<file path="config.mk">
export PLATFORM = asap7
export DESIGN_NAME = wb_stage
export DESIGN_NICKNAME = d
export VERILOG_FILES = /design/src/rtl/wb_pkg.sv /design/src/rtl/load_ext.sv /design/src/rtl/wb_stage.sv
export SDC_FILE = /design/constraint.sdc
export NUM_CORES = 1
export LEC_CHECK = 0
export ABC_AREA = 1
export BUFFER_PORTS_ARGS = -buffer_cell BUFx4_ASAP7_75t_R
export CORE_UTILIZATION = 40
export CORNER = WC
export CTS_BUF_LIST = BUFx4_ASAP7_75t_R BUFx8_ASAP7_75t_R BUFx16f_ASAP7_75t_R
export DETAILED_ROUTE_END_ITERATION = 16
export HOLD_SLACK_MARGIN = 15.0
export SYNTH_ARGS = -nofsm -noshare
export SYNTH_HDL_FRONTEND = slang
export SYNTH_SLANG_ARGS = --single-unit
</file>
<file path="constraint.sdc">
# times in ps, capacitances in fF
create_clock -name clk -period 940 [get_ports clk]
set_clock_uncertainty 10 [all_clocks]
set_input_delay 141 -clock clk [delete_from_list [all_inputs] [get_ports clk]]
set_output_delay 141 -clock clk [all_outputs]
set_load 2 [all_outputs]
</file>
<file path="src/rtl/wb_pkg.sv">
// ============================================================================
// Module      : wb_pkg
// Description : Shared memory-op encodings (RISC-V load funct3) for WB,
//               data-memory and decode blocks.
// Revision    : 1.0  initial release
// ============================================================================
`default_nettype none

package wb_pkg;

    typedef logic [2:0] mem_op_t;

    localparam mem_op_t MEM_LB  = 3'b000;
    localparam mem_op_t MEM_LH  = 3'b001;
    localparam mem_op_t MEM_LW  = 3'b010;
    localparam mem_op_t MEM_LBU = 3'b100;
    localparam mem_op_t MEM_LHU = 3'b101;

    // True for halfword ops, which only need the low address bit clear.
    function automatic logic is_half_op(input mem_op_t op);
        return (op == MEM_LH) || (op == MEM_LHU);
    endfunction

endpackage

`default_nettype wire

</file>
<file path="src/rtl/load_ext.sv">
// ============================================================================
// Module      : load_ext
// Description : Byte/halfword lane selection with sign/zero extension and
//               misalignment detection for an aligned 32-bit memory word.
// Revision    : 1.0  initial release
// ============================================================================
`default_nettype none

module load_ext
    import wb_pkg::*;
#(
    parameter int XLEN = 32
) (
    input  logic [XLEN-1:0] word,
    input  logic [2:0]      mem_op,
    input  logic [1:0]      addr,
    output logic [XLEN-1:0] extracted,
    output logic            misalign
);

    logic [7:0]  w_byte;
    logic [15:0] w_half;

    always_comb begin
        case (addr)
            2'd0:    w_byte = word[7:0];
            2'd1:    w_byte = word[15:8];
            2'd2:    w_byte = word[23:16];
            default: w_byte = word[31:24];
        endcase
        w_half = addr[1] ? word[31:16] : word[15:0];
    end

    always_comb begin
        extracted = word;
        case (mem_op)
            MEM_LB:  extracted = {{(XLEN-8){w_byte[7]}}, w_byte};
            MEM_LBU: extracted = {{(XLEN-8){1'b0}}, w_byte};
            MEM_LH:  extracted = {{(XLEN-16){w_half[15]}}, w_half};
            MEM_LHU: extracted = {{(XLEN-16){1'b0}}, w_half};
            default: extracted = word;
        endcase
    end

    always_comb begin
        misalign = 1'b0;
        if (is_half_op(mem_op)) begin
            misalign = addr[0];
        end else if (mem_op == MEM_LW) begin
            misalign = (addr != 2'b00);
        end
    end

endmodule

`default_nettype wire

</file>
<file path="src/rtl/wb_stage.sv">
// ============================================================================
// Module      : wb_stage
// Description : RV32I write-back stage: MEM/WB register, load extraction,
//               register-file write port and retired-instruction counter.
// Revision    : 1.0  initial release
// ============================================================================
`default_nettype none

module wb_stage
    import wb_pkg::*;
#(
    parameter int XLEN  = 32,
    parameter int CNT_W = 64
) (
    input  logic             clk,
    input  logic             reset,
    input  logic             in_valid,
    input  logic             stall,
    input  logic             flush,
    input  logic [XLEN-1:0]  alu_or_ia4,
    input  logic [XLEN-1:0]  data,
    input  logic             is_load,
    input  logic [2:0]       mem_op,
    input  logic [4:0]       rd,
    input  logic             wb_enable,
    output logic             wb_valid,
    output logic             rf_we,
    output logic [4:0]       rf_waddr,
    output logic [XLEN-1:0]  rf_wdata,
    output logic             misalign,
    output logic [CNT_W-1:0] instret
);

    logic             r_valid;
    logic [XLEN-1:0]  r_result;
    logic [XLEN-1:0]  r_word;
    logic             r_is_load;
    logic [2:0]       r_mem_op;
    logic [4:0]       r_rd;
    logic             r_wb_enable;
    logic [CNT_W-1:0] r_instret;

    logic [XLEN-1:0]  w_extracted;
    logic             w_ext_misalign;
    logic             w_misalign;
    logic             w_retire;

    // Only an instruction actually accepted into WB counts as retired.
    assign w_retire = in_valid & ~flush & ~stall;

    always_ff @(posedge clk or negedge reset) begin
        if (!reset) begin
            r_valid     <= 1'b0;
            r_result    <= '0;
            r_word      <= '0;
            r_is_load   <= 1'b0;
            r_mem_op    <= 3'b000;
            r_rd        <= 5'd0;
            r_wb_enable <= 1'b0;
        end else if (flush) begin
            r_valid     <= 1'b0;
        end else if (!stall) begin
            r_valid     <= in_valid;
            r_result    <= alu_or_ia4;
            r_word      <= data;
            r_is_load   <= is_load;
            r_mem_op    <= mem_op;
            r_rd        <= rd;
            r_wb_enable <= wb_enable;
        end
    end

    always_ff @(posedge clk or negedge reset) begin
        if (!reset) begin
            r_instret <= '0;
        end else if (w_retire) begin
            r_instret <= r_instret + CNT_W'(1);
        end
    end

    load_ext #(
        .XLEN (XLEN)
    ) u_load_ext (
        .word      (r_word),
        .mem_op    (r_mem_op),
        .addr      (r_result[1:0]),
        .extracted (w_extracted),
        .misalign  (w_ext_misalign)
    );

    assign w_misalign = r_valid & r_is_load & w_ext_misalign;

    // A misaligned load still retires but must not corrupt the register file.
    assign wb_valid = r_valid;
    assign misalign = w_misalign;
    assign rf_waddr = r_rd;
    assign rf_wdata = r_is_load ? w_extracted : r_result;
    assign rf_we    = r_valid & r_wb_enable & (r_rd != 5'd0) & ~w_misalign;
    assign instret  = r_instret;

endmodule

`default_nettype wire

</file>
* Yosys cells after proc, flatten, opt, wreduce, memory -nomap -nowiden
Cells that the tools add are included.
Widths: inputs -> output; s select.
** Word-level totals
- Word-level logic and storage cells :: 40
- Input port bits :: 79
- Bits in registers :: 139
- Output and inout bits :: 104
** Operators by class
- Reduce and logical (&&, ||, !) cells :: 6
- Add/sub/neg operators :: 1
- Multiplexer cells :: 8
- Bitwise gates (word level) :: 10
- Equal/unequal tests :: 7
** Operators by type and width (count)
- $pmux 32 s4 :: 1
- $add 64x1->64 const B :: 1
- $mux 32 :: 1
- $pmux 8 s3 :: 1
- $mux 16 :: 1
- $and 1x1->1 :: 7
- $eq 3x3->1 const B :: 2
- $reduce_bool 5->1 :: 1
- $mux 1 :: 4
- $eq 3x1->1 const B :: 1
- $eq 3x2->1 const B :: 1
- $logic_not 3->1 :: 1
- $not 1->1 :: 3
- $eq 2x1->1 const B :: 1
- $eq 2x2->1 const B :: 1
- $logic_not 2->1 :: 1
- $ne 2x1->1 const B :: 1
- $reduce_and 2->1 :: 1
- $reduce_bool 2->1 :: 1
- $logic_or 1x1->1 :: 1

* Logic depth before layout (Yosys ltp)
Gate-level depths: netlist of run 1.
- Depth after elaboration :: 6
- Mapped depth :: 10
- Mapped depth without buffers :: 9

* Modules after synthesis
A second synthesis of run 1 with hierarchy kept.
** Second synthesis, totals
- Cell total of the unflattened synthesis :: 1033
- Area total of the unflattened synthesis :: 135.536 um2
** Modules (own cells, without submodules)
- wb_stage :: instances 1, cells an instance 872, area each 118.842 um2
- load_ext :: instances 1, cells an instance 161, area each 16.694 um2

* Worst setup path before layout of run 1
OpenSTA, ideal clock, no wires.
- Kind :: register to output
- Start point :: register r_mem_op[1]
- End point :: output rf_wdata[21]
- Data required time :: 789.0 ps
- Stages on the path, launching flop included :: 9
- Arrival :: 399.2 ps
- Setup slack :: 389.8 ps
- Path through :: DFFASRHQNx1 -> BUFx2 -> INVx1 -> NOR2x1 -> NAND2x1 -> AO21x1 -> BUFx3 -> BUFx6f -> AOI22x1
** Between the ends
- Cells in the longest elaborated chain, start to end :: 3
- Elaborated cells on any way between the ends :: 6
** RTL lines
- start: declaration :: line wb_stage.sv:38 : logic [2:0] r_mem_op;
- start signal: assignment :: line wb_stage.sv:67 : r_mem_op <= mem_op;
- $eq 3x3->1 (tied with other cells) :: line load_ext.sv:36 : case (mem_op)
- $pmux 32 s4 (*) :: line load_ext.sv:36
- $mux 32 (*) :: line wb_stage.sv:97 : assign rf_wdata = r_is_load ? w_extracted : r_result;
- end: declaration :: line wb_stage.sv:29 : output logic [XLEN-1:0] rf_wdata,
Every way passes the cells marked *; elsewhere a longest branch is shown, timed or not.

* Worst setup path after layout of run 1
- Start point :: register r_mem_op[1]
- End point :: output rf_wdata[27]
Same word-level chain as after synthesis.

==> flow_metrics.env, run 1 <==
export IMPL_status="complete, no violations"
export IMPL_routed_via_density=6.30
export IMPL_wl_m4_um=220
export IMPL_ff2ff_setup_slack_ps=436
export IMPL_place_gp_congestion=0.558
export IMPL_min_period_ps=856
export IMPL_hold_viol=0
export IMPL_port_buffers=182
export IMPL_hpwlAfterDp_mm=2.40
export IMPL_worst_setup_path_end_kind="output port"
export IMPL_postCtsSetupBuffers=0
export IMPL_pwr_density_cell_nw_per_um2=2640
export IMPL_path_class="reg -> out"
export IMPL_vias=9155
export IMPL_synth_cell_type_count=30
export IMPL_yosysTopAreaCell="DFFASRHQNx1"
export IMPL_worstSkewPairLatency_ps=161
export IMPL_yosys_warnings=1
export IMPL_grt_max_degree=90
export IMPL_route_m3_wl_mm=1.53
export IMPL_cts_sinks=139
export IMPL_ir_drop_mv=1.38
export IMPL_ant_nets=0
export IMPL_start_kind="register"
export IMPL_nets=1389
export IMPL_routedWlPerCell_um=2.11
export IMPL_power_leakage_nw=1740
export IMPL_hold_path_class="in -> async"
export IMPL_crit_required_ps=789
export IMPL_cts_tree="built"
export IMPL_clk_pin_slew_ps=22
export IMPL_grt_pass1_vias=8675
export IMPL_ys_seq_elements=139
export IMPL_coreArea_um2=310
export IMPL_avgSynthCellArea_um2=0.137
export IMPL_grt_overflow=0
export IMPL_grt_usage_pct=9.53
export IMPL_setup_viol=0
export IMPL_crit_arrival_ps=705
export IMPL_std_cell_rows=65
export IMPL_final_common_cell="NOR2x1"
export IMPL_drc=0
export IMPL_finalCritPeriodShare_pct=91.0
export IMPL_rsz0062_at_grt="no"
export IMPL_synth_seq_area_share_pct=42.0
export IMPL_cts_buffer_depth=2
export IMPL_die_area_um2=389
export IMPL_crit_path_max_fanout=16
export IMPL_slew_headroom_pct=24.8
export IMPL_htree_num_levels=4
export IMPL_num_io_pins=183
export IMPL_cts_buffers=17
export IMPL_report_final_slew_viol_count=0
export IMPL_dr_pass1_iters=4
export IMPL_yosysTopAreaCellShare_pct=42.0
export IMPL_start_util_pct=40.5
export IMPL_area_growth_pct=30.9
export IMPL_die_h_um=19.7
export IMPL_cts_root_buf="BUFx4"
export IMPL_fmax_mhz=1170
export IMPL_postPlaceCellArea_um2=152
export IMPL_m2_length_mm=1.20
export IMPL_syn_area_um2=126
export IMPL_synthCells=918
export IMPL_grt_first_pass_wirelength_mm=4.59
export IMPL_final_area_um2=164
export IMPL_tightest_slew_ps=241
export IMPL_drt_iter0_drc=123
export IMPL_synth_top_cells_by_area="DFFASRHQNx1 42%, NOR2x1 14%, NAND2x1 7.1%"
export IMPL_final_cell_mix="206 x NOR2x1, 182 x BUFx4, 139 x DFFASRHQNx1, 139 x TIEHIx1, 116 x INVx1"
export IMPL_totalWireLength_mm=3.06
export IMPL_diodes=0
export IMPL_tns_ps=0
export IMPL_num_fill_cells=1730
export IMPL_maxCapViolations=0
export IMPL_die_w_um=19.7
export IMPL_drive_above_1_share_pct=31.2
[state kept, by name (all words and copies together) (netlist names)]
| signal | count |
|---|---|
| r_mem_op | 3 |
| r_word | 32 |
| wb_valid | 1 |
| rf_waddr | 5 |
| instret | 64 |
| r_result | 32 |
| r_is_load | 1 |
| r_wb_enable | 1 |
[critical path, cell delays in order (launching register included)]
cell and delay, ps:
DFFASRHQNx1 92, INVx1 95, NOR2x1 114, NAND2x1 50
AO21x2 95, AOI22x1 34, BUFx4 52
[final cells by class]
cell class	count	area, µm²	area share [%]
Tie cell	139	6.08	3.70
Clock inverter	15	1.22	0.745
Timing Repair Buffer	267	25.0	15.2
Sequential cell	139	52.7	32.0
Tap cell	130	3.79	2.31
Inverter	117	5.13	3.12
Multi-Input combinational cell	629	65.3	39.7
Clock buffer	17	5.23	3.18
[layer usage]
| layer | up-vias | part of all wire (%) | track usage [%] |
|---|---|---|---|
| M7 | - | 0 | 0 |
| M5 | 0 | 3.8 | 2.77 |
| M6 | 0 | 0 | 0 |
| M4 | 106 | 7.2 | 2.79 |
| M1 | 3553 | - | - |
| M3 | 435 | 50 | 19.8 |
| M2 | 5061 | 39 | 21.1 |
[final timing paths]
| kind | cells past startpoint | startpoint | to |
|---|---|---|---|
| setup / recovery | 6 | r_mem_op[1]$_DFFE_PN0P_ | rf_wdata[27] |
| hold / removal | 3 | reset | rf_waddr[3]$_DFFE_PN0P_ |
| setup reg to reg | 8 | instret[0]$_DFFE_PN0P_ | instret[54]$_DFFE_PN0P_ |
| hold reg to reg | 1 | instret[2]$_DFFE_PN0P_ | instret[2]$_DFFE_PN0P_ |
| max in group asynchronous | 4 | reset | instret[6]$_DFFE_PN0P_ |
| min in group clk | 3 | data[5] | r_word[5]$_DFFE_PN0P_ |
[stage by stage]
stage	total power [mW]	utilization [%]	hold slack [ps]	worst slack [ps]	std cells
6_report	0.433	53.1	26.4	84.5	1453
3_3_place_gp	0.261	49.1	85.7	205	1342
2_1_floorplan	0.219	-	80.1	390	1056
5_1_grt	0.448	53.1	30.6	60.1	1453
4_1_cts	0.437	53.0	15.5	24.7	1451
3_5_place_dp	0.261	49.1	87.3	196	1342
[synth_stat cells]
cell type,n
OR4x1,2
NAND3x1,18
INVx1,116
OA21x2,16
NAND2x1,102
NOR3x2,1
AND2x2,24
XOR2x2,55
NOR2x1,206
AO21x1,93
BUFx2,29
TIEHIx1,1
AND3x1,20
OAI21x1,12
AOI21x1,5
AND5x1,1
OR2x2,3
OA211x2,6
NOR3x1,10
AND4x1,1
NAND2x2,5
BUFx6f,1
OR3x1,7
INVx2,1
DFFASRHQNx1,139
BUFx3,2
AO32x1,4
NOR2x2,2
AOI22x1,29
AOI221x1,7
[kinds of logic after synthesis]
kind of cell,share of synthesized area (%)
other,0.0348
AOI/OAI and AO/OA,14.8
DFF,42.0
xor gates and xnor gates,7.02
buffers and inverters,6.03
and+or+nand+nor,30.2
[timing repair]
item                                   4_1_cts  5_1_grt
hold buffers                                77        2
gates resized for setup                      0        1
endpoints found under the hold margin      142        5
setup endpoints to repair                    0       16
[report_power, final]
part,total [mW],internal [mW],switching (mW)
Sequential,0.138,0.122,0.0158
Combinational,0.125,0.0617,0.0620
Clock,0.170,0.103,0.0668
No activity file was read; power rests on OpenSTA's default activity.
==> run 2: changes to the inputs <==
--- a/config.mk
+++ b/config.mk
@@ -12,6 +12,8 @@
 export CTS_BUF_LIST = BUFx4_ASAP7_75t_R BUFx8_ASAP7_75t_R BUFx16f_ASAP7_75t_R
 export DETAILED_ROUTE_END_ITERATION = 16
 export HOLD_SLACK_MARGIN = 15.0
+export REMOVE_ABC_BUFFERS = 1
+export SLEW_MARGIN = 20
 export SYNTH_ARGS = -nofsm -noshare
 export SYNTH_HDL_FRONTEND = slang
 export SYNTH_SLANG_ARGS = --single-unit
==> flow_metrics.env, run 2 (synthesis gave the netlist of run 1 again) <==
export IMPL_start_util_pct=40.5
export IMPL_port_buffers=182
export IMPL_maxCapViolations=0
export IMPL_finalCritPeriodShare_pct=97.1
export IMPL_p_int_mw=0.290
export IMPL_dpl_cell_count=1344
export IMPL_num_fill_cells=1709
export IMPL_cts_buffer_depth=2
export IMPL_drive_above_1_share_pct=31.3
export IMPL_rr_endpoint="instret[54]$_DFFE_PN0P_"
export IMPL_cts_tree="built"
export IMPL_cts_root_buf="BUFx4"
export IMPL_routedWlPerCell_um=2.12
export IMPL_setup_viol=0
export IMPL_crit_arrival_ps=762
export IMPL_largest_reg_flops=64
export IMPL_coreArea_um2=310
export IMPL_place_gp_congestion=0.578
export IMPL_htree_num_levels=4
export IMPL_clk_pin_slew_ps=23
export IMPL_grt_first_pass_wirelength_mm=4.74
export IMPL_diodes=0
export IMPL_reg2reg_depth=8
export IMPL_drc=0
export IMPL_final_cell_mix="206 x NOR2x1, 183 x BUFx4, 139 x DFFASRHQNx1, 139 x TIEHIx1, 116 x INVx1"
export IMPL_grt_max_degree=80
export IMPL_utilization_pct=53.5
export IMPL_cts_buffers=17
export IMPL_start_kind="register"
export IMPL_layout_setup_ws_ps=27.0
export IMPL_routed_via_density=6.45
export IMPL_ff2ff_setup_slack_ps=433
export IMPL_area_growth_pct=32.0
export IMPL_crit_slowest_cell="NOR2x1"
export IMPL_fmax_mhz=1100
export IMPL_switchingPower_mw=0.149
export IMPL_grt_overflow=0
export IMPL_dr_pass1_iters=3
export IMPL_nets=1392
export IMPL_power_frac_comb_pct=28.7
export IMPL_final_common_cell="NOR2x1"
export IMPL_pwr_density_cell_nw_per_um2=2660
export IMPL_crit_path_max_fanout=14
export IMPL_std_cell_rows=65
export IMPL_totalWireLength_mm=3.09
export IMPL_drt_iter0_drc=138
export IMPL_slew_headroom_pct=26.9
export IMPL_min_period_ps=913
export IMPL_power_share_clock_pct=40.1
export IMPL_hold_path_class="in -> async"
export IMPL_grt_pass1_vias=8846
export IMPL_path_class="reg -> out"
export IMPL_die_w_um=19.7
export IMPL_vias=9394
export IMPL_grt_usage_pct=9.75
export IMPL_place_ws_ps=209
export IMPL_report_final_slew_viol_count=0
export IMPL_power_mw=0.441
export IMPL_hpwlAfterDp_mm=2.37
export IMPL_tns_ps=0
export IMPL_hold_viol=0
export IMPL_status="complete, no violations"
export IMPL_slowest_delay_ps=111
export IMPL_worstSkewPairLatency_ps=161
export IMPL_cts_sinks=139
export IMPL_ant_nets=0
export IMPL_rsz0062_at_grt="no"
export IMPL_crit_required_ps=789
export IMPL_r2r_start="instret[0]$_DFFE_PN0P_"
export IMPL_cts_resized=0
export IMPL_power_leakage_nw=1760
export IMPL_num_io_pins=183
export IMPL_die_h_um=19.7
export IMPL_worst_setup_path_end_kind="output port"
export IMPL_final_cells=1456
export IMPL_die_area_um2=389
export IMPL_tightest_slew_ps=234
export IMPL_ir_drop_mv=1.45
export IMPL_ctsHoldBuffers=76
export IMPL_path_cells="INVx1, NOR2x1, NAND2x1, AO21x1, BUFx2, AOI22x1, BUFx4"
export IMPL_seq_power_share_pct=31.2
export IMPL_postCtsSetupBuffers=0
export IMPL_swShare_pct=33.8
[run 2: power groups by stage]
stage | clock, mW | combinational [mW] | sequential [mW]
5_1_grt | 0.184 | 0.133 | 0.139
4_1_cts | 0.179 | 0.127 | 0.138
2_1_floorplan | 0 | 0.0790 | 0.141
3_3_place_gp | 0 | 0.121 | 0.140
3_5_place_dp | 0 | 0.122 | 0.140
6_report | 0.177 | 0.127 | 0.138
[run 2: how the worst max path moves through the flow]
stage / slack (ps) / startpoint / endpoint
6_report: 27 / r_mem_op[1]$_DFFE_PN0P_ / rf_wdata[25]
3_3_place_gp: 214 / r_mem_op[1]$_DFFE_PN0P_ / rf_wdata[25]
3_5_place_dp: 209 / r_mem_op[1]$_DFFE_PN0P_ / rf_wdata[24]
4_1_cts: 36 / r_mem_op[1]$_DFFE_PN0P_ / rf_wdata[24]
2_1_floorplan: 0.05 / flush / instret[32]$_DFFE_PN0P_
5_1_grt: 6 / r_mem_op[1]$_DFFE_PN0P_ / rf_wdata[25]
[run 2: cell type report]
cell class                      count  area [µm²]  share of cell area, %
Timing Repair Buffer              270        25.5                   15.4
Tap cell                          130        3.79                   2.29
Clock inverter                     14        2.01                   1.21
Inverter                          117        5.13                   3.10
Clock buffer                       18        5.34                   3.22
Tie cell                          139        6.08                   3.67
Multi-Input combinational cell    629        65.3                   39.4
Sequential cell                   139        52.7                   31.8
[run 2: critical path: cells and delay by family, from the launching register on]
kind                   cells  cell delay (ps)
AND/OR/NAND/NOR            2              160
buffers and inverters      3              240
flip-flops                 1               93
AO/OA/AOI/OAI              2               93
[run 2: metrics by stage]
stage / cell area, µm² / hold slack, ps
6_report: 166 / 22.5
5_1_grt: 166 / 25.0
4_1_cts: 165 / 15.0
3_5_place_dp: 152 / 84.2
3_3_place_gp: 152 / 84.5
2_1_floorplan: 129 / 80.1
[run 2: metal layers]
metal  vias to the layer above  wire [µm]  track usage [%]
M1                        3559          -                -
M2                        5260       1220             22.5
M3                         464       1520             19.9
M4                         111        238             2.65
M5                           0        104             2.38
M6                           0          0                0
M7                           -          0                0
==> run 3: changes to the inputs <==
--- a/config.mk
+++ b/config.mk
@@ -9,11 +9,13 @@
 export BUFFER_PORTS_ARGS = -buffer_cell BUFx4_ASAP7_75t_R
 export CORE_UTILIZATION = 40
 export CORNER = WC
-export CTS_BUF_LIST = BUFx4_ASAP7_75t_R BUFx8_ASAP7_75t_R BUFx16f_ASAP7_75t_R
+export CTS_BUF_LIST = BUFx8_ASAP7_75t_R
 export DETAILED_ROUTE_END_ITERATION = 16
 export HOLD_SLACK_MARGIN = 15.0
 export REMOVE_ABC_BUFFERS = 1
 export SLEW_MARGIN = 20
 export SYNTH_ARGS = -nofsm -noshare
 export SYNTH_HDL_FRONTEND = slang
+export SYNTH_HIERARCHICAL = 1
+export SYNTH_MINIMUM_KEEP_SIZE = 0
 export SYNTH_SLANG_ARGS = --single-unit
==> flow_metrics.env, run 3 <==
export IMPL_power_frac_comb_pct=31.9
export IMPL_coreArea_um2=332
export IMPL_drt_iter0_drc=170
export IMPL_hpwlAfterDp_mm=2.41
export IMPL_worst_setup_path_end_kind="output port"
export IMPL_port_buffers=182
export IMPL_grt_overflow=0
export IMPL_reg2reg_depth=8
export IMPL_cp_top_family="buffers and inverters"
export IMPL_dr_pass1_iters=3
export IMPL_dpl_cell_count=1460
export IMPL_ir_drop_mv=0.836
export IMPL_cts_root_buf="BUFx8"
export IMPL_route_m3_wl_mm=1.54
export IMPL_worstSkewPairLatency_ps=92
export IMPL_yosysMostFrequentCell="NOR2x1"
export IMPL_crit_slowest_cell="DFFASRHQNx1"
export IMPL_critPathBufInv=3
export IMPL_start_kind="register"
export IMPL_totalWireLength_mm=3.09
export IMPL_yosysTopAreaCell="DFFASRHQNx1"
export IMPL_p_int_mw=0.246
export IMPL_report_final_slew_viol_count=0
export IMPL_maxCapViolations=0
export IMPL_m2_length_mm=1.17
export IMPL_avgSynthCellArea_um2=0.131
export IMPL_grt_pass1_vias=8829
export IMPL_netlist_top_cells_count="247 x NOR2x1, 139 x DFFASRHQNx1, 139 x NAND2x1, 138 x INVx1, 123 x AO21x1"
export IMPL_slowest_delay_ps=108
export IMPL_r2r_start="instret[4]$_DFFE_PN0P_"
export IMPL_swShare_pct=33.8
export IMPL_synth_top_cells_by_area="DFFASRHQNx1 39%, NOR2x1 16%, NAND2x1 9.0%"
export IMPL_power_share_clock_pct=31.8
export IMPL_power_leakage_nw=1780
export IMPL_grt_usage_pct=9.06
export IMPL_hold_path_class="in -> async"
export IMPL_synth_seq_area_share_pct=38.9
export IMPL_ant_nets=0
export IMPL_hold_ws_ps=54.0
export IMPL_final_cells=1496
export IMPL_async_reset_ff_share_pct=100
export IMPL_htree_num_levels=4
export IMPL_fmax_mhz=1230
export IMPL_cts_buffers=17
export IMPL_die_area_um2=416
export IMPL_largest_reg_flops=64
export IMPL_cts_resized=0
export IMPL_vias=9406
export IMPL_pwr_density_cell_nw_per_um2=2240
export IMPL_switchingPower_mw=0.126
export IMPL_synth_ff_type="DFFASRHQNx1"
export IMPL_start_util_pct=40.8
export IMPL_synthCells=1033
export IMPL_ff2ff_setup_slack_ps=474
export IMPL_finalCritPeriodShare_pct=86.6
export IMPL_place_gp_congestion=0.545
export IMPL_hold_viol=0
export IMPL_diodes=0
export IMPL_ys_seq_elements=139
export IMPL_drc=0
export IMPL_min_period_ps=814
export IMPL_die_w_um=20.4
export IMPL_wl_m4_um=216
export IMPL_status="complete, no violations"
export IMPL_power_mw=0.374
export IMPL_path_class="reg -> out"
export IMPL_yosysTopAreaCellShare_pct=38.9
export IMPL_grt_first_pass_wirelength_mm=4.68
export IMPL_yosys_warnings=33
export IMPL_crit_path_max_fanout=24
export IMPL_cts_buffer_depth=2
export IMPL_clk_pin_slew_ps=24
export IMPL_rsz0062_at_grt="no"
export IMPL_num_io_pins=183
export IMPL_cts_tree="built"
export IMPL_ctsHoldBuffers=0
export IMPL_postCtsSetupBuffers=0
export IMPL_grt_max_degree=85
export IMPL_path_cells="INVx1, XNOR2x2, NOR2x1, OAI21x1, BUFx3, NAND3x1, AO21x1, BUFx4"
export IMPL_tightest_slew_ps=240
export IMPL_utilization_pct=50.3
export IMPL_num_fill_cells=1897
export IMPL_crit_arrival_ps=663
export IMPL_syn_area_um2=136
export IMPL_die_h_um=20.4
export IMPL_cts_sinks=139
export IMPL_seq_power_share_pct=36.2
export IMPL_rr_endpoint="instret[23]$_DFFE_PN0P_"
export IMPL_tns_ps=0
export IMPL_slew_headroom_pct=25.1
export IMPL_synth_cell_type_count=34
export IMPL_area_growth_pct=23.4
export IMPL_nets=1428
export IMPL_routedWlPerCell_um=2.06
export IMPL_final_common_cell="NOR2x1"
export IMPL_final_cell_mix="247 x NOR2x1, 181 x BUFx4, 139 x NAND2x1, 139 x DFFASRHQNx1, 139 x TIEHIx1"
export IMPL_routed_via_density=6.29
export IMPL_setup_viol=0
export IMPL_std_cell_rows=67
export IMPL_crit_required_ps=789
export IMPL_crit_start="r_result[1]$_DFFE_PN0P_"
export IMPL_drive_above_1_share_pct=25.6
run 3: changes by cell type after synthesis, sizes merged, moves of 4 or more:
| cell | delta |
|---|---|
| NAND2 | +45 |
| AND3 | -9 |
| AO21 | +30 |
| AO32 | -4 |
| NOR2 | +50 |
| OA211 | -6 |
| AOI22 | -25 |
| INV | +25 |
| OA21 | -7 |
| NAND3 | +19 |
| AOI221 | -7 |
run 3: metrics by stage:
stage	worst slack, ps	cell area [µm²]
after floorplan	-14.0	138
after global placement	238	161
after detailed placement	229	161
after CTS	125	166
after global routing	97.0	167
final	126	167
run 3: layout make-up:
type	instances	area [µm²]	area share [%]
Clock buffer	22	3.85	2.30
Clock inverter	10	0.773	0.462
Inverter	142	6.36	3.80
Multi-Input combinational cell	716	73.1	43.7
Sequential cell	139	52.7	31.5
Tap cell	134	3.91	2.34
Tie cell	139	6.08	3.64
Timing Repair Buffer	194	20.4	12.2
run 3: routing by layer:
metal	vias up	GRT usage, %
M1	3654	-
M2	5186	19.7
M3	444	19.0
M4	120	2.30
M5	2	3.13
M6	0	0
M7	-	0
run 3: cells by family (layout without fill, tap and decap cells):
kind of cell              after synthesis  count (layout)  synth area share (%)
and+or+nand+nor                       501             501                  36.2
buffers and inverters                 177             368                  7.15
AOI/OAI and AO/OA                     156             156                  10.8
DFF                                   139             139                  38.9
xor gates and xnor gates               59              59                  6.99
other                                   1             139                0.0323
run 3: worst max path at each step:
stage	depth (start not counted)	slack, ps	endpoint
floorplan	6	-14	instret[41]$_DFFE_PN0P_
global placement	8	238	rf_wdata[23]
detailed placement	8	229	rf_wdata[23]
CTS	8	125	rf_wdata[23]
global route	8	97	rf_wdata[23]
finish	8	126	rf_wdata[23]
run 3: power by group through the flow:
stage               logic (mW)  registers (mW)  clock network, mW
detailed placement       0.119           0.138                  0
global route             0.126           0.136              0.126
CTS                      0.119           0.136              0.121
global placement         0.118           0.138                  0
floorplan               0.0834           0.137                  0
finish                   0.119           0.136              0.119
